Note: the PDK is modified. The flow below ran on ASAP7 with modified .lib files, in which the cells' delays, pin capacitances and power were randomly rescaled. The results are therefore not those of the original ASAP7. The other PDK files (.lef, .gds, wire RC) are unchanged.

--- config.mk ---
export PLATFORM = asap7
export DESIGN_NAME = spi_mem_xfer_engine
export DESIGN_NICKNAME = d
export VERILOG_FILES = /design/src/rtl/spi_mem_xfer_engine.sv
export SDC_FILE = /design/constraint.sdc
export NUM_CORES = 1
export LEC_CHECK = 0
export ABC_AREA = 1
export BUFFER_PORTS_ARGS = -buffer_cell BUFx3_ASAP7_75t_R
export CAP_MARGIN = 10
export CORE_MARGIN = 2.5
export CORE_UTILIZATION = 25
export CORNER = TC
export CTS_CLUSTER_SIZE = 12
export DETAILED_ROUTE_END_ITERATION = 6
export PLACE_DENSITY = 0.55
export SYNTH_ARGS = -nofsm -noshare
export SYNTH_HDL_FRONTEND = slang
export SYNTH_SLANG_ARGS = --single-unit
export TC_NLDM_LIB_FILES = /design/modified/asap7sc7p5t_AO_RVT_TT_nldm_211120.lib /design/modified/asap7sc7p5t_INVBUF_RVT_TT_nldm_220122.lib /design/modified/asap7sc7p5t_OA_RVT_TT_nldm_211120.lib /design/modified/asap7sc7p5t_SIMPLE_RVT_TT_nldm_211120.lib /design/modified/asap7sc7p5t_SEQ_RVT_TT_nldm_220123.lib
--- constraint.sdc ---
# times in ps, capacitances in fF
create_clock -name CLK -period 305 [get_ports CLK]
set_clock_uncertainty 10 [all_clocks]
set_input_delay 91.5 -clock CLK [delete_from_list [all_inputs] [get_ports CLK]]
set_output_delay 91.5 -clock CLK [all_outputs]
set_load 0.5 [all_outputs]
--- src/rtl/spi_mem_xfer_engine.sv ---
// -----------------------------------------------------------------------------
// spi_mem_xfer_engine
//
// Bit-level SPI master (mode 0) that turns one memory-controller request into a
// single 64-bit serial SRAM frame: 8-bit command, 24-bit byte address and
// 32-bit data, all shifted MSB first. Read data is collected from the last 32
// MISO samples and returned on RD together with a one-cycle done pulse.
//
// Frame timeline (cycle 0 = the cycle in which start is sampled in IDLE,
// D = CLK_DIV):
//   cycles 1 .. 128*D        SHIFT : 64 bits, each D cycles low then D high
//   cycles 128*D+1 .. 129*D  HOLD  : spi_clk low, CS still asserted
//   cycle  129*D+1           done  : CS released, RD loaded (reads only)
//   CS_IDLE_CYCLES cycles    GAP   : CS high, busy still high
//
// Ports:
//   CLK       system clock, everything on posedge
//   reset     synchronous active-high reset, aborts any frame
//   start     request strobe, only looked at while idle
//   we        1 = write, 0 = read (captured with start)
//   A         byte address, low ADDR_BITS bits used (captured with start)
//   WD        write data (captured with start)
//   RD        read data, held until the next read completes
//   done      one-cycle pulse at the end of a frame
//   busy      high from the cycle after acceptance to the end of the gap
//   spi_clk   serial clock, idles low
//   spi_mosi  serial data out
//   spi_miso  serial data in
//   spi_cs_n  chip select, active low
// -----------------------------------------------------------------------------
module spi_mem_xfer_engine #(
    parameter int          CLK_DIV        = 2,
    parameter int          ADDR_BITS      = 24,
    parameter logic [7:0]  CMD_READ       = 8'h03,
    parameter logic [7:0]  CMD_WRITE      = 8'h02,
    parameter int          CS_IDLE_CYCLES = 2
) (
    input  logic        CLK,
    input  logic        reset,
    input  logic        start,
    input  logic        we,
    input  logic [31:0] A,
    input  logic [31:0] WD,
    output logic [31:0] RD,
    output logic        done,
    output logic        busy,
    output logic        spi_clk,
    output logic        spi_mosi,
    input  logic        spi_miso,
    output logic        spi_cs_n
);

    localparam int PH_W  = $clog2(CLK_DIV) + 1;
    localparam int GAP_W = $clog2(CS_IDLE_CYCLES) + 1;

    localparam logic [PH_W-1:0]  PH_LAST  = PH_W'(CLK_DIV - 1);
    localparam logic [GAP_W-1:0] GAP_LAST = GAP_W'(CS_IDLE_CYCLES - 1);

    // The address field in the frame is always 24 bits wide; a narrower
    // ADDR_BITS is zero-extended into it.
    localparam int ADDR_USED = (ADDR_BITS < 24) ? ADDR_BITS : 24;

    typedef enum logic [1:0] {
        S_IDLE,
        S_SHIFT,
        S_HOLD,
        S_GAP
    } state_t;

    state_t            r_state;
    logic [63:0]       r_shift;     // bit currently on MOSI sits in [63]
    logic [31:0]       r_rx;
    logic              r_we;
    logic [5:0]        r_bit;
    logic [PH_W-1:0]   r_phase;
    logic [GAP_W-1:0]  r_gap;
    logic              r_sclk;
    logic              r_mosi;
    logic              r_cs_n;
    logic              r_done;
    logic              r_busy;
    logic [31:0]       r_rd;

    logic [23:0]       w_addr;
    logic [63:0]       w_frame;
    logic              w_unused_addr;

    assign w_addr        = 24'(A[ADDR_USED-1:0]);
    assign w_unused_addr = ^A[31:ADDR_USED];

    // Reads send zeros in the data phase; the memory drives MISO then.
    assign w_frame = {(we ? CMD_WRITE : CMD_READ), w_addr, (we ? WD : 32'h0)};

    always_ff @(posedge CLK) begin
        if (reset) begin
            r_state  <= S_IDLE;
            r_shift  <= '0;
            r_rx     <= '0;
            r_we     <= 1'b0;
            r_bit    <= '0;
            r_phase  <= '0;
            r_gap    <= '0;
            r_sclk   <= 1'b0;
            r_mosi   <= 1'b0;
            r_cs_n   <= 1'b1;
            r_done   <= 1'b0;
            r_busy   <= 1'b0;
            r_rd     <= '0;
        end else begin
            r_done <= 1'b0;

            case (r_state)
                S_IDLE: begin
                    if (start) begin
                        r_state <= S_SHIFT;
                        r_shift <= w_frame;
                        r_we    <= we;
                        r_mosi  <= w_frame[63];
                        r_cs_n  <= 1'b0;
                        r_sclk  <= 1'b0;
                        r_bit   <= '0;
                        r_phase <= '0;
                        r_busy  <= 1'b1;
                    end
                end

                S_SHIFT: begin
                    if (r_phase != PH_LAST) begin
                        r_phase <= r_phase + PH_W'(1);
                    end else begin
                        r_phase <= '0;
                        if (!r_sclk) begin
                            // Rising edge: the slave's bit is sampled on the
                            // same posedge that raises spi_clk. Only bits
                            // 32..63 (data phase) are kept, and only for reads.
                            r_sclk <= 1'b1;
                            if (!r_we && r_bit[5]) begin
                                r_rx <= {r_rx[30:0], spi_miso};
                            end
                        end else begin
                            // Falling edge: start of the next low phase, the
                            // only point where MOSI is allowed to change.
                            r_sclk <= 1'b0;
                            if (r_bit == 6'd63) begin
                                r_state <= S_HOLD;
                                r_mosi  <= 1'b0;
                            end else begin
                                r_bit   <= r_bit + 6'd1;
                                r_shift <= {r_shift[62:0], 1'b0};
                                r_mosi  <= r_shift[62];
                            end
                        end
                    end
                end

                S_HOLD: begin
                    if (r_phase != PH_LAST) begin
                        r_phase <= r_phase + PH_W'(1);
                    end else begin
                        r_phase <= '0;
                        r_state <= S_GAP;
                        r_cs_n  <= 1'b1;
                        r_done  <= 1'b1;
                        r_gap   <= '0;
                        if (!r_we) begin
                            r_rd <= r_rx;
                        end
                    end
                end

                S_GAP: begin
                    // The done cycle is the first gap cycle.
                    if (r_gap == GAP_LAST) begin
                        r_gap   <= '0;
                        r_state <= S_IDLE;
                        r_busy  <= 1'b0;
                    end else begin
                        r_gap <= r_gap + GAP_W'(1);
                    end
                end

                default: begin
                    r_state <= S_IDLE;
                    r_cs_n  <= 1'b1;
                    r_sclk  <= 1'b0;
                    r_mosi  <= 1'b0;
                    r_busy  <= 1'b0;
                end
            endcase
        end
    end

    assign RD       = r_rd;
    assign done     = r_done;
    assign busy     = r_busy;
    assign spi_clk  = r_sclk;
    assign spi_mosi = r_mosi;
    assign spi_cs_n = r_cs_n;

endmodule

--- asap7_excerpts/config.mk ---
# Some lines of asap7/config.mk
# A value set with ?= is a default, which the design's own settings replace.
export DONT_USE_CELLS          = *x1p*_ASAP7* *xp*_ASAP7*
export DONT_USE_CELLS          += SDF* ICG*
export MIN_ROUTING_LAYER       ?= M2
export MIN_CLK_ROUTING_LAYER   ?= M4
export MAX_ROUTING_LAYER       ?= M7
--- asap7_excerpts/tech.lef ---
# Some lines of asap7/lef/asap7_tech_1x_201209.lef
LAYER M2
  TYPE ROUTING ;
  DIRECTION HORIZONTAL ;
  WIDTH 0.018 ;
  PITCH 0.045 0.036 ;
END M2
LAYER M3
  TYPE ROUTING ;
  DIRECTION VERTICAL ;
  PITCH 0.036 ;
  WIDTH 0.018 ;
END M3
LAYER M4
  TYPE ROUTING ;
  DIRECTION HORIZONTAL ;
  PITCH 0.048 ;
  WIDTH 0.024 ;
END M4
LAYER M5
  TYPE ROUTING ;
  DIRECTION VERTICAL ;
  PITCH 0.048 ;
  WIDTH 0.024 ;
END M5
LAYER M6
  TYPE ROUTING ;
  DIRECTION HORIZONTAL ;
  PITCH 0.064 ;
  WIDTH 0.032 ;
END M6
LAYER M7
  TYPE ROUTING ;
  DIRECTION VERTICAL ;
  PITCH 0.064 ;
  WIDTH 0.032 ;
  TYPE ROUTING ;
  DIRECTION VERTICAL ;
END M7
# Some lines of asap7/lef/asap7sc7p5t_28_R_1x_220121a.lef
SITE asap7sc7p5t
  CLASS CORE ;
  SIZE 0.054 BY 0.270 ;
END asap7sc7p5t
--- asap7_excerpts/setRC.tcl ---
# Some lines of asap7/setRC.tcl
# kohm/um and fF/um, for estimates until the routed wires are extracted.
set_layer_rc -layer M2 -resistance 4.62311E-02 -capacitance 1.84542E-01
set_layer_rc -layer M3 -resistance 3.63251E-02 -capacitance 1.53955E-01
set_layer_rc -layer M4 -resistance 2.03083E-02 -capacitance 1.89434E-01
set_layer_rc -layer M5 -resistance 1.93005E-02 -capacitance 1.71593E-01
set_layer_rc -layer M6 -resistance 1.18619E-02 -capacitance 1.76146E-01
set_layer_rc -layer M7 -resistance 1.25311E-02 -capacitance 1.47030E-01
set_wire_rc -signal -resistance 3.23151E-02 -capacitance 1.73323E-01
set_wire_rc -clock -resistance 5.13971E-02 -capacitance 1.44549E-01
--- asap7_excerpts/modified/cells.lib ---
/* modified .lib: these are not the original PDK's values */
/* Excerpt of the modified library that the flow read. It holds, for a selection of cell families,
   the type with the most instances after synthesis (run 1). It also covers part of the worst setup
   path after synthesis (run 1). Delay tables are given for some arcs of that path, cut to the rows
   and columns near its slews and loads. Of an arc's conditions, only those that set its delay on
   the path are kept. The other tables are samples, cut to their first index points. Units and
   nominal conditions, the same in each file, are given once. Everything else is left out. */
/* /design/modified/asap7sc7p5t_AO_RVT_TT_nldm_211120.lib (modified) */
library (asap7sc7p5t_AO_RVT_TT_nldm_211120) {
  delay_model : table_lookup;
  capacitive_load_unit (1,ff);
  leakage_power_unit : "1pW";
  time_unit : "1ps";
  voltage_unit : "1V";
  input_threshold_pct_fall : 50;
  input_threshold_pct_rise : 50;
  nom_voltage : 0.7;
  output_threshold_pct_fall : 50;
  output_threshold_pct_rise : 50;
  slew_lower_threshold_pct_fall : 10;
  slew_lower_threshold_pct_rise : 10;
  slew_upper_threshold_pct_fall : 90;
  slew_upper_threshold_pct_rise : 90;
  lu_table_template (delay_template_7x7_x1) {
    variable_1 : input_net_transition;
    variable_2 : total_output_net_capacitance;
  }
  power_lut_template (power_template_7x7_x1) {
    variable_1 : input_transition_time;
    variable_2 : total_output_net_capacitance;
  }
  cell (AOI21x1_ASAP7_75t_R) {
    area : 0.11664;
    leakage_power () {
      value : 95.2193;
    }
    pin (Y) {
      direction : output;
      function : "(!A1 * !B) + (!A2 * !B)";
      max_capacitance : 23.04;
      timing () {
        related_pin : "B";
        timing_sense : negative_unate;
        timing_type : combinational;
        when : "(A1 * !A2)";
        cell_rise (delay_template_7x7_x1) {
          index_1 ("20, 40, 80");
          index_2 ("0.36, 0.72");
          values ( \
            "8.63089, 9.8212", \
            "11.1128, 12.6522", \
            "14.3254, 16.4332" \
          );
        }
      }
      internal_power () {
        related_pin : "B";
        when : "(!A1 * !A2)";
        rise_power (power_template_7x7_x1) {
          index_1 ("5, 10");
          index_2 ("0.36, 0.72, 1.44");
          values ( \
            "0.213072, 0.216387, 0.220433", \
            "0.208246, 0.21237, 0.2161" \
          );
        }
      }
    }
    pin (A1) {
      direction : input;
      capacitance : 1.00127;
      rise_capacitance : 0.988947;
      fall_capacitance : 1.00127;
    }
    pin (A2) {
      direction : input;
      capacitance : 0.86696;
      rise_capacitance : 0.86696;
      fall_capacitance : 0.866219;
    }
    pin (B) {
      direction : input;
      capacitance : 1.02093;
      rise_capacitance : 1.02093;
      fall_capacitance : 1.01916;
    }
  }
}
/* /design/modified/asap7sc7p5t_INVBUF_RVT_TT_nldm_220122.lib (modified) */
library (asap7sc7p5t_INVBUF_RVT_TT_nldm_211120) {
  lu_table_template (delay_template_7x7_x1) {
    variable_1 : input_net_transition;
    variable_2 : total_output_net_capacitance;
  }
  cell (BUFx2_ASAP7_75t_R) {
    area : 0.0729;
    leakage_power () {
      value : 80.4913;
    }
    pin (Y) {
      direction : output;
      function : "A";
      max_capacitance : 92.16;
      timing () {
        related_pin : "A";
        timing_sense : positive_unate;
        timing_type : combinational;
        cell_fall (delay_template_7x7_x1) {
          index_1 ("5, 10, 20, 40");
          index_2 ("1.44, 2.88, 5.76, 11.52");
          values ( \
            "15.514, 18.0749, 22.4956, 30.6253", \
            "16.9296, 19.5087, 23.93, 32.0601", \
            "20.0208, 22.528, 26.893, 35.1088", \
            "25.4279, 28.0741, 32.5128, 40.6757" \
          );
        }
      }
    }
    pin (A) {
      direction : input;
      capacitance : 0.550307;
      rise_capacitance : 0.550307;
      fall_capacitance : 0.550257;
    }
  }
  cell (INVx1_ASAP7_75t_R) {
    area : 0.04374;
    leakage_power () {
      value : 17.9056;
    }
    pin (Y) {
      direction : output;
      function : "!A";
      max_capacitance : 46.08;
      timing () {
        related_pin : "A";
        timing_sense : negative_unate;
        timing_type : combinational;
        cell_rise (delay_template_7x7_x1) {
          index_1 ("5, 10");
          index_2 ("0.72, 1.44");
          values ( \
            "4.835, 6.88887", \
            "6.08955, 8.13113" \
          );
        }
      }
    }
    pin (A) {
      direction : input;
      capacitance : 0.452547;
      rise_capacitance : 0.452547;
      fall_capacitance : 0.452342;
    }
  }
}
/* /design/modified/asap7sc7p5t_OA_RVT_TT_nldm_211120.lib (modified) */
library (asap7sc7p5t_OA_RVT_TT_nldm_211120) {
  lu_table_template (delay_template_7x7_x1) {
    variable_1 : input_net_transition;
    variable_2 : total_output_net_capacitance;
  }
  power_lut_template (power_template_7x7_x1) {
    variable_1 : input_transition_time;
    variable_2 : total_output_net_capacitance;
  }
  cell (OAI21x1_ASAP7_75t_R) {
    area : 0.11664;
    leakage_power () {
      value : 65.84;
    }
    pin (Y) {
      direction : output;
      function : "(!A1 * !A2) + (!B)";
      max_capacitance : 46.08;
      timing () {
        related_pin : "A1";
        timing_sense : negative_unate;
        timing_type : combinational;
        cell_rise (delay_template_7x7_x1) {
          index_1 ("5, 10, 20");
          index_2 ("0.72, 1.44");
          values ( \
            "8.26528, 10.5451", \
            "9.47888, 11.7816", \
            "11.9962, 14.4184" \
          );
        }
      }
      internal_power () {
        related_pin : "B";
        when : "(!A1 * A2)";
        rise_power (power_template_7x7_x1) {
          index_1 ("5, 10, 20");
          index_2 ("0.72, 1.44");
          values ( \
            "0.357017, 0.360851", \
            "0.346618, 0.353562", \
            "0.342098, 0.344128" \
          );
        }
      }
    }
    pin (A1) {
      direction : input;
      capacitance : 0.845424;
      rise_capacitance : 0.845424;
      fall_capacitance : 0.833758;
    }
    pin (A2) {
      direction : input;
      capacitance : 0.723898;
      rise_capacitance : 0.723898;
      fall_capacitance : 0.723841;
    }
    pin (B) {
      direction : input;
      capacitance : 0.950524;
      rise_capacitance : 0.948898;
      fall_capacitance : 0.950524;
    }
  }
}
/* /design/modified/asap7sc7p5t_SIMPLE_RVT_TT_nldm_211120.lib (modified) */
library (asap7sc7p5t_SIMPLE_RVT_TT_nldm_211120) {
  lu_table_template (delay_template_7x7_x1) {
    variable_1 : input_net_transition;
    variable_2 : total_output_net_capacitance;
  }
  cell (AND3x1_ASAP7_75t_R) {
    area : 0.08748;
    leakage_power () {
      value : 52.3952;
    }
    pin (Y) {
      direction : output;
      function : "(A * B * C)";
      max_capacitance : 46.08;
      timing () {
        related_pin : "A";
        timing_sense : positive_unate;
        timing_type : combinational;
        cell_rise (delay_template_7x7_x1) {
          index_1 ("5, 10");
          index_2 ("0.72, 1.44, 2.88");
          values ( \
            "18.1797, 21.319, 26.688", \
            "19.2552, 22.4338, 27.7411" \
          );
        }
      }
    }
    pin (A) {
      direction : input;
      capacitance : 0.566165;
      rise_capacitance : 0.565538;
      fall_capacitance : 0.566165;
    }
    pin (B) {
      direction : input;
      capacitance : 0.530894;
      rise_capacitance : 0.530894;
      fall_capacitance : 0.519457;
    }
    pin (C) {
      direction : input;
      capacitance : 0.530198;
      rise_capacitance : 0.530198;
      fall_capacitance : 0.517706;
    }
  }
  cell (NAND2x1_ASAP7_75t_R) {
    area : 0.08748;
    leakage_power () {
      value : 42.8807;
    }
    pin (Y) {
      direction : output;
      function : "(!A) + (!B)";
      max_capacitance : 46.08;
      timing () {
        related_pin : "A";
        timing_sense : negative_unate;
        timing_type : combinational;
        cell_rise (delay_template_7x7_x1) {
          index_1 ("5, 10");
          index_2 ("0.72, 1.44");
          values ( \
            "7.8866, 10.1394", \
            "9.1903, 11.517" \
          );
        }
      }
    }
    pin (A) {
      direction : input;
      capacitance : 0.792146;
      rise_capacitance : 0.792146;
      fall_capacitance : 0.763177;
    }
    pin (B) {
      direction : input;
      capacitance : 0.792265;
      rise_capacitance : 0.791074;
      fall_capacitance : 0.792265;
    }
  }
  cell (NOR2x1_ASAP7_75t_R) {
    area : 0.08748;
    leakage_power () {
      value : 39.3901;
    }
    pin (Y) {
      direction : output;
      function : "(!A * !B)";
      max_capacitance : 46.08;
      timing () {
        related_pin : "A";
        timing_sense : negative_unate;
        timing_type : combinational;
        cell_rise (delay_template_7x7_x1) {
          index_1 ("5, 10, 20");
          index_2 ("0.72, 1.44, 2.88");
          values ( \
            "7.40693, 9.64603, 14.0571", \
            "8.60691, 10.8637, 15.2977", \
            "10.5121, 13.0233, 17.4811" \
          );
        }
      }
    }
    pin (A) {
      direction : input;
      capacitance : 0.911238;
      rise_capacitance : 0.877006;
      fall_capacitance : 0.911238;
    }
    pin (B) {
      direction : input;
      capacitance : 0.925634;
      rise_capacitance : 0.925634;
      fall_capacitance : 0.923386;
    }
  }
  cell (OR3x1_ASAP7_75t_R) {
    area : 0.08748;
    leakage_power () {
      value : 40.5025;
    }
    pin (Y) {
      direction : output;
      function : "(A) + (B) + (C)";
      max_capacitance : 46.08;
      timing () {
        related_pin : "A";
        timing_sense : positive_unate;
        timing_type : combinational;
        cell_rise (delay_template_7x7_x1) {
          index_1 ("5, 10, 20");
          index_2 ("0.72, 1.44");
          values ( \
            "8.38196, 10.3099", \
            "9.43765, 11.362", \
            "11.2489, 13.1779" \
          );
        }
      }
    }
    pin (A) {
      direction : input;
      capacitance : 0.573764;
      rise_capacitance : 0.573764;
      fall_capacitance : 0.57173;
    }
    pin (B) {
      direction : input;
      capacitance : 0.53647;
      rise_capacitance : 0.525491;
      fall_capacitance : 0.53647;
    }
    pin (C) {
      direction : input;
      capacitance : 0.536748;
      rise_capacitance : 0.524744;
      fall_capacitance : 0.536748;
    }
  }
  cell (XOR2x2_ASAP7_75t_R) {
    area : 0.16038;
    leakage_power () {
      value : 129.219;
    }
    pin (Y) {
      direction : output;
      function : "(A * !B) + (!A * B)";
      max_capacitance : 92.16;
      timing () {
        related_pin : "A";
        timing_sense : positive_unate;
        timing_type : combinational;
        when : "!B";
        cell_rise (delay_template_7x7_x1) {
          index_1 ("5, 10, 20");
          index_2 ("1.44, 2.88, 5.76");
          values ( \
            "15.6782, 18.3371, 22.8941", \
            "16.4992, 19.1563, 23.7133", \
            "18.0216, 20.6663, 25.2073" \
          );
        }
      }
    }
    pin (A) {
      direction : input;
      capacitance : 0.930045;
      rise_capacitance : 0.847538;
      fall_capacitance : 0.930045;
    }
    pin (B) {
      direction : input;
      capacitance : 0.981751;
      rise_capacitance : 0.981751;
      fall_capacitance : 0.97398;
    }
  }
}
/* /design/modified/asap7sc7p5t_SEQ_RVT_TT_nldm_220123.lib (modified) */
library (asap7sc7p5t_SEQ_RVT_TT_nldm_220123) {
  lu_table_template (delay_template_7x7) {
    variable_1 : input_net_transition;
    variable_2 : total_output_net_capacitance;
  }
  power_lut_template (passive_power_template_7x1) {
    variable_1 : input_transition_time;
  }
  cell (DFFHQNx1_ASAP7_75t_R) {
    area : 0.2916;
    leakage_power () {
      value : 82.7053;
    }
    pin (QN) {
      direction : output;
      function : "IQN";
      max_capacitance : 46.08;
      timing () {
        related_pin : "CLK";
        timing_sense : non_unate;
        timing_type : rising_edge;
        cell_rise (delay_template_7x7) {
          index_1 ("5, 10");
          index_2 ("0.72, 1.44, 2.88");
          values ( \
            "44.0725, 48.653, 56.1132", \
            "45.6946, 50.2803, 57.7421" \
          );
        }
      }
    }
    pin (CLK) {
      direction : input;
      capacitance : 0.493725;
      rise_capacitance : 0.493446;
      fall_capacitance : 0.493725;
      internal_power () {
        when : "(!D * !QN)";
        fall_power (passive_power_template_7x1) {
          index_1 ("5, 10");
          values ( \
            "0.390209, 0.387875" \
          );
        }
      }
    }
    pin (D) {
      direction : input;
      capacitance : 0.581175;
      rise_capacitance : 0.581175;
      fall_capacitance : 0.577934;
    }
    ff (IQN,IQNN) {
      clocked_on : "CLK";
      next_state : "!D";
    }
  }
}
# results with the modified .lib
After elaboration in Yosys (flattened, before gate mapping) --
Cells that the tools add are included.
Storage, ports and cells: flip-flop bits (word level) 145, input port bits 69, output and inout bits 37
Operators by class: add/subtract/negate cells 3, equality and inequality tests 13, muxes and demuxes 40, bitwise operators 4, reductions and logical operators 21
Operator list (count):
- 63-bit two-way mux | 4
- 63-bit one-hot mux with 2 select lines | 1
- 32-bit two-way mux | 1
- 6-bit two-way mux | 4
- 2-bit two-way mux | 10
- 2-bit != test (second input constant) | 7
- 1-bit two-way mux | 12
- 6-bit one-hot mux with 2 select lines | 1
- 3-bit AND reduction | 4
- 2-bit nonzero test | 5
- 1-bit one-hot mux with 2 select lines | 4
- 2-bit one-hot mux with 2 select lines | 2
- 2-bit one-hot mux with 4 select lines | 1
- 4-bit AND reduction | 2
- 6-bit by 1-bit adder with 6-bit output (second input constant) | 1
- 6-bit == test (second input constant) | 1
- 2-bit AND reduction | 3
- 6-bit AND reduction | 1
- 5-bit AND reduction | 1
- 2-bit by 1-bit adder with 2-bit output (second input constant) | 2
- 2-bit by 1-bit == test with 1-bit output (second input constant) | 2
- 2-bit == test (second input constant) | 2
- 1-bit NOT | 4
- 2-bit OR reduction | 2
- other kinds (4) | 4

Depth between registers and ports, before layout --
Gate-level depths: netlist (run 1).
depth after elaboration 5, mapped depth 9, gate-level depth less buffers 7

Least setup slack after synthesis (run 1) --
OpenSTA, ideal clock, no wires.
path kind input port to flip-flop, start input reset, end register r_bit[0], setup time 19.1 ps, data arrival time 213.2 ps, required time 275.9 ps, setup slack 62.7 ps, stages 5, path buffers 4, cell sequence BUFx2 BUFx2 BUFx2 BUFx2 AOI21x1
RTL lines:
- start: declaration | RTL line 39 | input logic reset,
- end signal: assignment | RTL line 148 | r_bit <= r_bit + 6'd1;
- end: declaration | RTL line 74 | logic [5:0] r_bit;
No word-level cell between the ends.

Worst setup path in the final report (run 1) --
start register r_state[1], end register r_shift[2]
On the way: longest elaborated chain between the ends 3, elaborated cells on any way between the ends 9, classes of those cells eq/ne: 5; mux: 1; reduce/logical: 3
Ends and longest elaborated chain:
- start: declaration | RTL line 70 | state_t r_state;
- start signal: assignment | RTL line 96 | r_state <= S_IDLE;
- start signal: assignment | RTL line 115 | r_state <= S_SHIFT;
- start signal: assignment | RTL line 145 | r_state <= S_HOLD;
- 2-bit by 1-bit == test with 1-bit output / 2-bit zero test (equally long branches) | RTL line 112 | case (r_state)
- 2-bit != test (no line) / 2-bit nonzero test (equally long branches)
- 5-bit AND reduction (no line)
- end signal: assignment | RTL line 116 | r_shift <= w_frame;
- end signal: assignment | RTL line 149 | r_shift <= {r_shift[62:0], 1'b0};
- end: declaration | RTL line 71 | logic [63:0] r_shift;
Several ways; a longest one is shown, not always the timed one. A chain may end at the register's enable or synchronous reset.

Cells and area after synthesis (run 1), for the excerpt's cell types --
Instances and area:
- INVx1 | count 190, area of all instances 8.311 um2
- DFFHQNx1 | count 145, area of all instances 42.282 um2
- AOI21x1 | count 141, area of all instances 16.446 um2
- OAI21x1 | count 103, area of all instances 12.014 um2
- BUFx2 | count 92, area of all instances 6.707 um2
- NAND2x1 | count 71, area of all instances 6.211 um2
- OR3x1 | count 68, area of all instances 5.949 um2
- NOR2x1 | count 40, area of all instances 3.499 um2
- AND3x1 | count 5, area of all instances 0.437 um2
- XOR2x2 | count 1, area of all instances 0.160 um2
- other types (14) | count 131, area of all instances 12.991 um2
- all cells | count 987, area of all instances 115.007 um2

Slew, load and delay along the worst setup path after synthesis (run 1) --
OpenSTA, ideal clock, no wires.
Launch: path kind input port to flip-flop, input arrival 91.5 ps
Arcs:
- BUFx2 | arc A to Y, edges fall to fall, input slew 0.0 ps, load 2.20 fF, cell delay 15.4 ps
- BUFx2 | arc A to Y, edges fall to fall, input slew 10.2 ps, load 9.61 fF, cell delay 29.4 ps
- BUFx2 | arc A to Y, edges fall to fall, input slew 30.4 ps, load 7.02 fF, cell delay 31.6 ps
- BUFx2 | arc A to Y, edges fall to fall, input slew 23.6 ps, load 10.19 fF, cell delay 34.2 ps
- AOI21x1 | arc B to Y, edges fall to rise, input slew 32.1 ps, load 0.58 fF, cell delay 11.0 ps
At the end point: data arrival time 213.2 ps, required time 275.9 ps, setup slack 62.7 ps

# results with the modified .lib
==> metrics.csv, run 1 <==
stage,metric,value,unit
outcome,outcome,completed,
drt,routed via count,7389,
worst_setup_path,"Req. time, crit path",353,ps
hold_path,hold worst-path end,r_shift[0],
clocking,CTS tree,done,
clocking,Resized Gates After CTS,0,
pwr,pwr/cell area,13850,mW/mm^2
sta,unrepaired setup endpoints after global routing,false,
layout,FILL cells,2100,
sta,max_slew headroom,42.76,%
synthesis,syn nets,1056,
sta,final slew viol count,0,
clocking,CTS root buf,BUFx8,
drt,# DRC,0,
grt,Congestion Overflow GR,0,
worst_setup_path,RR Endpoint,r_shift[2],
clocking,Worst-Skew Late Latency,67,ps
sta,min Tclk post-route,295.3,ps
worst_setup_path,worst setup path category,reg -> reg,
worst_setup_path,CP arrival,343,ps
sta,setup ws final,9.685,ps
drt,Vias/cell,6.235,
sta,Max Clock Freq,3386,MHz
grt,vias in the first global route,7108,
drt,drt wl/cell,1.943,um
drt,TritonRoute pass-1 iters,4,
grt,largest net degree at the start of global routing,72,
floorplanning,I/O pin count,106,
synthesis,syn avg cell area,0.1165,um^2
drt,M2 Wirelength,1.000,mm
worst_setup_path,crit-path max FO,62,
worst_setup_path,Reg2Reg Depth,7,
drt,DR WL M4,196,um
floorplanning,chip width,26.45,um
grt,total global-route track usage,4.058,%
hold_path,critical hold path startpoint,WD[0],
synthesis,dominant synthesized flop cell,DFFHQNx1,
clocking,CTS buffer count,17,
layout,layout cell share with drive strength beyond 1,18.56,%
layout,"commonest non-fill, non-tap cells in the layout","190 x INVx1, 144 x DFFHQNx1, 141 x AOI21x1",
clocking,Clock Path Buffers,2,
placed_design,placed cells,1153,
drt,Antenna Violating Nets Remaining,0,
hold_path,hold path depth,3,
placed_design,post-place setup slack,41.16,ps
worst_setup_path,crit path capture type,flip-flop,
clocking,post-CTS setup repair buffer count,0,
sta,final setup fails,0,
synthesis,fraction of registers with async set/reset,0,%
clocking,CTS sink cnt,145,
synthesis,YS warnings,1,
synthesis,Netlist Area Pre-Place,115.0,um^2
synthesis,sequential fraction of the synthesis area,36.76,%
run,maxcap violations,0,
worst_setup_path,Worst Setup Start Kind,flip-flop,
drt,Total Wirelength,2.302,mm
hold_path,hold crit path type,in -> reg,
layout,# diodes,0,
layout,Non-Filler Instances,1185,
clocking,CTS H-tree depth,4,
layout,Area growth syn-to-layout,14.68,%
clocking,"Hold-fix buffers, CTS",0,
layout,Layout Nets,1085,
drt,routed wl M3,1.023,mm
synthesis,Synth Instances,987,
placed_design,Post-DP HPWL,1.530,mm
synthesis,synth unique cells,24,
placed_design,final RePlAce weighted congestion,0.4966,
floorplanning,die footprint,699.5,um^2
layout,"commonest non-fill, non-tap cell in the layout",INVx1,
sta,Setup TNS,0,ps
floorplanning,CORE AREA,450.3,um^2
placed_design,Port Buffer Count,97,
synthesis,synthesized flop and latch total,145,
grt,first-pass GRT wire length,3.684,mm
pwr,VDD IR-drop max,5964,uV
sta,Fin. Hold Viols,0,
drt,Iter 0 DRT Violations,98,
pwr,Static Leak,0.06134,uW
floorplanning,Starting Density,25.54,%
worst_setup_path,FF-to-FF setup slack,10,ps
clocking,CTS clock-pin slew for the worst setup and hold paths,12,ps
floorplanning,Rows,78,
worst_setup_path,RR Startpoint,r_state[1],
floorplanning,die height,26.45,um
sta,share of the clock period used by the worst path,96.82,%
sta,actual slew at the worst max-slew pin,183.2,ps
## per-layer routing
layer	track usage (%)	vias to the layer above	share of wire [%]
M1	-	3164	-
M2	9.201	3956	43
M3	7.141	214	44
M4	2.252	55	8.5
M5	1.397	0	3.6
M6	0	0	0
M7	0	-	0
## stage by stage
stage          total power, uW  hold slack, ps  instance area [um^2]  util (%)
4_1_cts                   1856           26.40                 131.9     29.28
3_3_place_gp              1140           35.06                 122.6     27.23
2_1_floorplan             1058           33.07                 115.0         -
3_5_place_dp              1145           35.12                 122.6     27.23
6_report                  1827           29.39                 131.9     29.29
5_1_grt                   1911           25.63                 131.9     29.29
## cell families after synthesis
| group | Yosys count | synth area share (%) |
|---|---|---|
| AO/OA/AOI/OAI | 342 | 32.80 |
| buffers and inverters | 297 | 14.17 |
| AND/OR/NAND/NOR | 202 | 16.13 |
| flip-flops | 145 | 36.76 |
| XOR/XNOR | 1 | 0.1395 |
## power breakdown
group | internal (uW) | leakage, uW | switching (uW)
registers | 470 | 0.0115 | 41.8
clock network | 401 | 0.00709 | 304
logic | 186 | 0.0427 | 424
total | 1060 | 0.0613 | 770
## sequential cells by signal, summed over array words and instances, names as in the netlist
signal,cells
r_state,2
r_shift,63
r_rx,32
spi_mosi,1
busy,1
spi_clk,1
r_bit,6
r_we,1
r_phase,2
spi_cs_n,1
done,1
RD,32
r_gap,2
## critical path, stage by stage, from the launching register on
cell and delay (ps):
DFFHQNx2 72, NAND2x1 24, NOR2x1 24, OAI21x1 25, AOI21x1 10, BUFx10 24
NAND2x1 30, AOI21x1 9
## worst max path at each step
stage | start | slack (ps) | endpoint | cells past startpoint
2_1_floorplan | reset | 63 | r_bit[0] | 5
3_5_place_dp | start | 41 | r_shift[17] | 8
6_report | r_state[1] | 10 | r_shift[2] | 7
3_3_place_gp | start | 41 | r_shift[16] | 8
4_1_cts | spi_clk | 47 | spi_clk | 2
5_1_grt | r_state[1] | 0.4 | r_shift[2] | 7
## final cells by class
type	count	area, um^2	share of cell area [%]
sequential	145	42.30	32.07
clock buffer	21	6.736	5.107
tap	156	4.549	3.449
inverter	192	8.427	6.390
clock inverter	11	2.508	1.901
multi-input combinational	545	56.42	42.78
timing repair buffer	115	10.95	8.302
## cells in the mapped netlist (2+ instances only)
cell type | n | area [um^2]
OA21x2 | 34 | 3.470
NAND3x1 | 10 | 1.604
NOR2x1 | 40 | 3.499
AOI21x1 | 141 | 16.45
AND2x2 | 4 | 0.3499
BUFx2 | 92 | 6.707
AND3x1 | 5 | 0.4374
OAI21x1 | 103 | 12.01
NAND2x1 | 71 | 6.211
BUFx3 | 12 | 1.050
OR3x1 | 68 | 5.949
INVx2 | 2 | 0.1166
INVx1 | 190 | 8.311
AO21x1 | 61 | 5.336
DFFHQNx1 | 145 | 42.28
No activity file was read; power rests on OpenSTA's default activity.
==> inputs of run 2 (changes only) <==
Settings changed: PLACE_DENSITY 0.55 to unset.
# results with the modified .lib
==> run 2 against run 1 <==
Routed wire length decreased by 3.7%. Clock-buffer cell count unchanged. Maximum frequency increased by 4.8%. Worst hold slack got worse by 6.2 ps. Critical endpoint is now r_shift[28]. Sequential power about the same.
==> metrics.csv, run 2 (same netlist as run 1, synthesis figures left out) <==
stage,metric,value,unit
clocking,CTS sink cnt,145,
grt,first-pass GRT wire length,3.573,mm
clocking,"Hold-fix buffers, CTS",0,
drt,Antenna Violating Nets Remaining,0,
floorplanning,chip width,26.45,um
clocking,Clock Path Buffers,2,
floorplanning,I/O pin count,106,
clocking,CTS buffer count,17,
grt,vias in the first global route,6835,
grt,Congestion Overflow GR,0,
sta,unrepaired setup endpoints after global routing,false,
floorplanning,CORE AREA,450.3,um^2
clocking,CTS root buf,BUFx8,
clocking,Resized Gates After CTS,0,
drt,Iter 0 DRT Violations,160,
sta,share of the clock period used by the worst path,92.38,%
worst_setup_path,Top delay family on crit path,simple AND/OR/NAND/NOR gates,
sta,max_slew headroom,38.89,%
drt,Total Wirelength,2.216,mm
worst_setup_path,CP Buf/Inv Count,1,
drt,drt wl/cell,1.872,um
sta,final slew viol count,0,
layout,# diodes,0,
clocking,post-CTS setup repair buffer count,0,
layout,FILL cells,2025,
drt,TritonRoute pass-1 iters,4,
placed_design,Post-DP HPWL,1.509,mm
floorplanning,die height,26.45,um
placed_design,final RePlAce weighted congestion,0.5034,
grt,total global-route track usage,3.904,%
layout,Biggest register,r_shift,
placed_design,Area after DPL,122.5,um^2
clocking,CTS H-tree depth,4,
sta,Max Clock Freq,3549,MHz
layout,layout cell share with drive strength beyond 1,18.39,%
pwr,Static Leak,0.06061,uW
sta,Setup TNS,0,ps
worst_setup_path,worst-path cell chain,"NAND2x1, NOR2x1, OAI21x1, AOI21x1, BUFx10, NAND2x1, AOI21x1",
sta,actual slew at the worst max-slew pin,195.6,ps
layout,Layout Nets,1084,
clocking,Worst-Skew Late Latency,83,ps
sta,worst hold slack,23.19,ps
layout,flip-flop count of the largest register after layout,63,
floorplanning,die footprint,699.5,um^2
worst_setup_path,worst setup path category,reg -> reg,
layout,"commonest non-fill, non-tap cell in the layout",INVx1,
sta,min Tclk post-route,281.8,ps
placed_design,Port Buffer Count,97,
floorplanning,Starting Density,25.54,%
layout,Area growth syn-to-layout,14.30,%
worst_setup_path,crit-path max FO,62,
sta,final setup fails,0,
drt,# DRC,0,
pwr,pwr/cell area,13560,mW/mm^2
worst_setup_path,"Req. time, crit path",349,ps
pwr,VDD IR-drop max,6115,uV
layout,cell area after layout,131.5,um^2
worst_setup_path,Crit path largest cell delay,72,ps
clocking,CTS tree,done,
run,maxcap violations,0,
floorplanning,Rows,78,
layout,"commonest non-fill, non-tap cells in the layout","190 x INVx1, 145 x DFFHQNx1, 141 x AOI21x1",
sta,Fin. Hold Viols,0,
drt,routed via count,7430,
drt,Vias/cell,6.275,
worst_setup_path,crit path capture type,flip-flop,
hold_path,hold crit path type,reg -> reg,
worst_setup_path,"Max stage delay cell, worst path",DFFHQNx1,
outcome,outcome,completed,
grt,largest net degree at the start of global routing,72,
worst_setup_path,CP arrival,326,ps
worst_setup_path,Worst Setup Start Kind,flip-flop,
clocking,CTS clock-pin slew for the worst setup and hold paths,13,ps
==> run 2: changes by cell type in the layout (fill, tap and decap cells not counted) <==
cell,change
CKINVDCx5p33,+3
CKINVDCx11,-2
INVx8,-2
BUFx24,-1
BUFx3,-1
BUFx4f,+1
DFFHQNx1,+1
DFFHQNx2,-1
INVx3,+1
==> run 2: layer usage <==
metal	global-route usage (%)	vias to the layer above	wire length, um
M7	0	-	0
M6	0	0	0
M5	0.9706	0	56
M4	2.487	53	220
M3	6.978	276	1003
M2	8.764	3939	935
M1	-	3162	-
==> run 2: area by class of cell <==
| type | instances | area [um^2] | area share (%) |
|---|---|---|---|
| multi-input cells | 545 | 56.42 | 42.92 |
| flip-flops and latches | 145 | 42.28 | 32.17 |
| repair buffers | 114 | 10.86 | 8.263 |
| inverters | 192 | 8.427 | 6.411 |
| clock buffers | 21 | 6.415 | 4.880 |
| well taps | 156 | 4.549 | 3.461 |
| clock inverters | 11 | 2.493 | 1.897 |
==> run 2: power by group <==
part	leakage, uW	switching, uW	internal [uW]
clock	0.00658	290	375
sequential	0.0115	42.2	469
combinational	0.0425	422	184
total	0.0606	755	1030
==> run 2: final timing paths <==
check,cells after the start,end,slack (ps),startpoint
worst max register to register,7,r_shift[28],23,r_state[1]
worst min-delay path,3,r_shift[29],23,r_shift[28]
worst min register to register,3,r_shift[29],23,r_shift[28]
worst max-delay path,7,r_shift[28],23,r_state[1]
==> run 2: tightest hold or removal path, stage by stage, from the launching register on <==
cell and delay, ps:
DFFHQNx1 48, OAI21x1 8, NAND2x1 8, AOI21x1 6
==> run 2: through the flow <==
| step | total power (uW) | instances | setup slack, ps | utilization [%] |
|---|---|---|---|---|
| 2_1_floorplan | 1058 | 987 | 62.66 | - |
| 3_3_place_gp | 1136 | 1152 | 43.81 | 27.21 |
| 3_5_place_dp | 1140 | 1152 | 41.38 | 27.21 |
| 4_1_cts | 1807 | 1184 | 41.92 | 29.19 |
| 5_1_grt | 1862 | 1184 | 18.41 | 29.19 |
| 6_report | 1782 | 1184 | 23.23 | 29.19 |
==> inputs of run 3 (changes only) <==
Settings changed: BUFFER_PORTS_ARGS -buffer_cell BUFx3_ASAP7_75t_R to unset, DONT_BUFFER_PORTS set to 1.
# results with the modified .lib
==> run 3 against run 2 <==
The run now ends with max-slew violations unresolved. Sequential share of layout area increased by 2.6 points. Combinational power decreased by 8.3%. Utilization shrank 2.2 points. Maximum frequency is 0.38% lower. Critical path depth unchanged. Final cell count fell by 8.6%. Setup slack worse by 1.1 ps. Clock power up 4.4%. Clock-buffer cell count rose by 2. Global-route usage about the same. Via count fell by 5.9%. Critical path type unchanged. Largest cell class unchanged. Highest routed layer unchanged.
==> metrics.csv, run 3 (same netlist as run 1, synthesis figures left out) <==
stage,metric,value,unit
sta,max_slew headroom,-14.32,%
drt,routed wl M3,964,um
hold_path,hold worst-path end,r_shift[0],
clocking,post-CTS setup repair buffer count,0,
drt,DR WL M4,215,um
grt,total global-route track usage,3.897,%
sta,final slew viol count,68,
drt,routed via count,6993,
hold_path,hold crit path type,in -> reg,
outcome,failing checks,max-slew violations,
worst_setup_path,worst setup path category,reg -> reg,
sta,final setup fails,0,
layout,Area growth syn-to-layout,5.603,%
clocking,CTS sink cnt,145,
pwr,Static Leak,0.05255,uW
drt,TritonRoute pass-1 iters,4,
worst_setup_path,crit path capture type,flip-flop,
clocking,CTS H-tree depth,4,
pwr,VDD IR-drop max,6716,uV
layout,# diodes,0,
layout,Reg area,42.28,um^2
worst_setup_path,Worst Setup Start Kind,flip-flop,
floorplanning,I/O pin count,106,
drt,drt wl/cell,2.041,um
layout,flip-flop count of the largest register after layout,63,
layout,cell area after layout,121.5,um^2
clocking,Resized Gates After CTS,0,
layout,Layout Nets,982,
floorplanning,die height,26.45,um
placed_design,Port Buffer Count,0,
floorplanning,chip width,26.45,um
floorplanning,Rows,78,
sta,actual slew at the worst max-slew pin,365.8,ps
worst_setup_path,Reg2Reg Depth,7,
worst_setup_path,RR Startpoint,r_state[1],
clocking,Worst-Skew Late Latency,68,ps
worst_setup_path,crit-path max FO,49,
grt,largest net degree at the start of global routing,140,
drt,Total Wirelength,2.208,mm
drt,M2 Wirelength,924,um
drt,Vias/cell,6.463,
drt,Iter 0 DRT Violations,145,
layout,Final Core Density,26.97,%
pwr,pwr/cell area,14510,mW/mm^2
drt,# DRC,0,
worst_setup_path,RR Endpoint,r_shift[15],
placed_design,Post-DP HPWL,1.428,mm
sta,unrepaired setup endpoints after global routing,false,
clocking,CTS clock-pin slew for the worst setup and hold paths,12,ps
clocking,CTS tree,done,
sta,Setup TNS,0,ps
hold_path,critical hold path startpoint,WD[0],
grt,Congestion Overflow GR,0,
layout,multi-input combinational cell area,56.42,um^2
sta,min Tclk post-route,282.9,ps
sta,Fin. Hold Viols,0,
clocking,"Hold-fix buffers, CTS",0,
outcome,outcome,finished with violations,
drt,Antenna Violating Nets Remaining,0,
worst_setup_path,CP arrival,326,ps
placed_design,Area after DPL,113.1,um^2
layout,"commonest non-fill, non-tap cell in the layout",INVx1,
layout,FILL cells,2007,
run,maxcap violations,0,
grt,vias in the first global route,6688,
floorplanning,CORE AREA,450.3,um^2
layout,"commonest non-fill, non-tap cells in the layout","192 x INVx1, 145 x DFFHQNx1, 141 x AOI21x1",
clocking,CTS root buf,BUFx8,
placed_design,final RePlAce weighted congestion,0.4966,
layout,Biggest register,r_shift,
hold_path,hold path depth,2,
worst_setup_path,FF-to-FF setup slack,22,ps
worst_setup_path,"Req. time, crit path",348,ps
sta,share of the clock period used by the worst path,92.74,%
floorplanning,Starting Density,25.54,%
grt,first-pass GRT wire length,3.492,mm
layout,layout cell share with drive strength beyond 1,9.179,%
sta,Max Clock Freq,3535,MHz
floorplanning,die footprint,699.5,um^2
clocking,CTS buffer count,17,
clocking,Clock Path Buffers,2,
run 3: layout make-up:
class | count | share of cell area (%)
clock buffer | 23 | 6.002
clock inverter | 9 | 0.8884
inverter | 192 | 6.939
multi-input combinational | 545 | 46.46
sequential | 145 | 34.81
tap | 156 | 3.746
timing repair buffer | 12 | 1.152
run 3: worst max-delay path, stage by stage (launching register included):
cell	delay, ps
DFFHQNx1	72
NAND2x1	27
NOR2x1	24
OAI21x1	22
AOI21x1	13
BUFx6f	24
NAND2x1	27
AOI21x1	9
run 3: worst max path at each step:
| stage | startpoint | to | slack [ps] | cells past startpoint |
|---|---|---|---|---|
| finish | r_state[1] | r_shift[15] | 22 | 7 |
| detailed placement | r_state[0] | r_shift[25] | 42 | 7 |
| floorplan | reset | r_bit[0] | 63 | 5 |
| global placement | r_state[0] | r_shift[44] | 44 | 7 |
| CTS | r_state[0] | r_shift[20] | 34 | 7 |
| global route | r_state[1] | r_shift[23] | 15 | 7 |
run 3: routing by layer:
layer | GRT usage (%) | part of all wire, % | up-vias
M7 | 0 | 0 | -
M6 | 0 | 0 | 0
M4 | 2.519 | 9.7 | 58
M1 | - | - | 2958
M5 | 1.504 | 4.7 | 0
M3 | 6.674 | 44 | 225
M2 | 8.591 | 42 | 3752
run 3: metrics by stage:
stage	instances	worst slack [ps]	total power (uW)	hold WS, ps
6_report	1082	22.15	1763	16.33
5_1_grt	1082	14.57	1842	11.70
4_1_cts	1082	34.36	1786	14.80
3_5_place_dp	1050	41.76	1086	36.33
3_3_place_gp	1050	43.91	1084	34.83
2_1_floorplan	987	62.66	1058	33.07
run 3: power breakdown:
part | leakage [uW] | internal (uW) | switching, uW | total, uW
Sequential | 0.0115 | 470 | 42.2 | 512
Clock | 0.00722 | 416 | 279 | 694
Combinational | 0.0338 | 153 | 403 | 556
Total | 0.0525 | 1040 | 724 | 1760
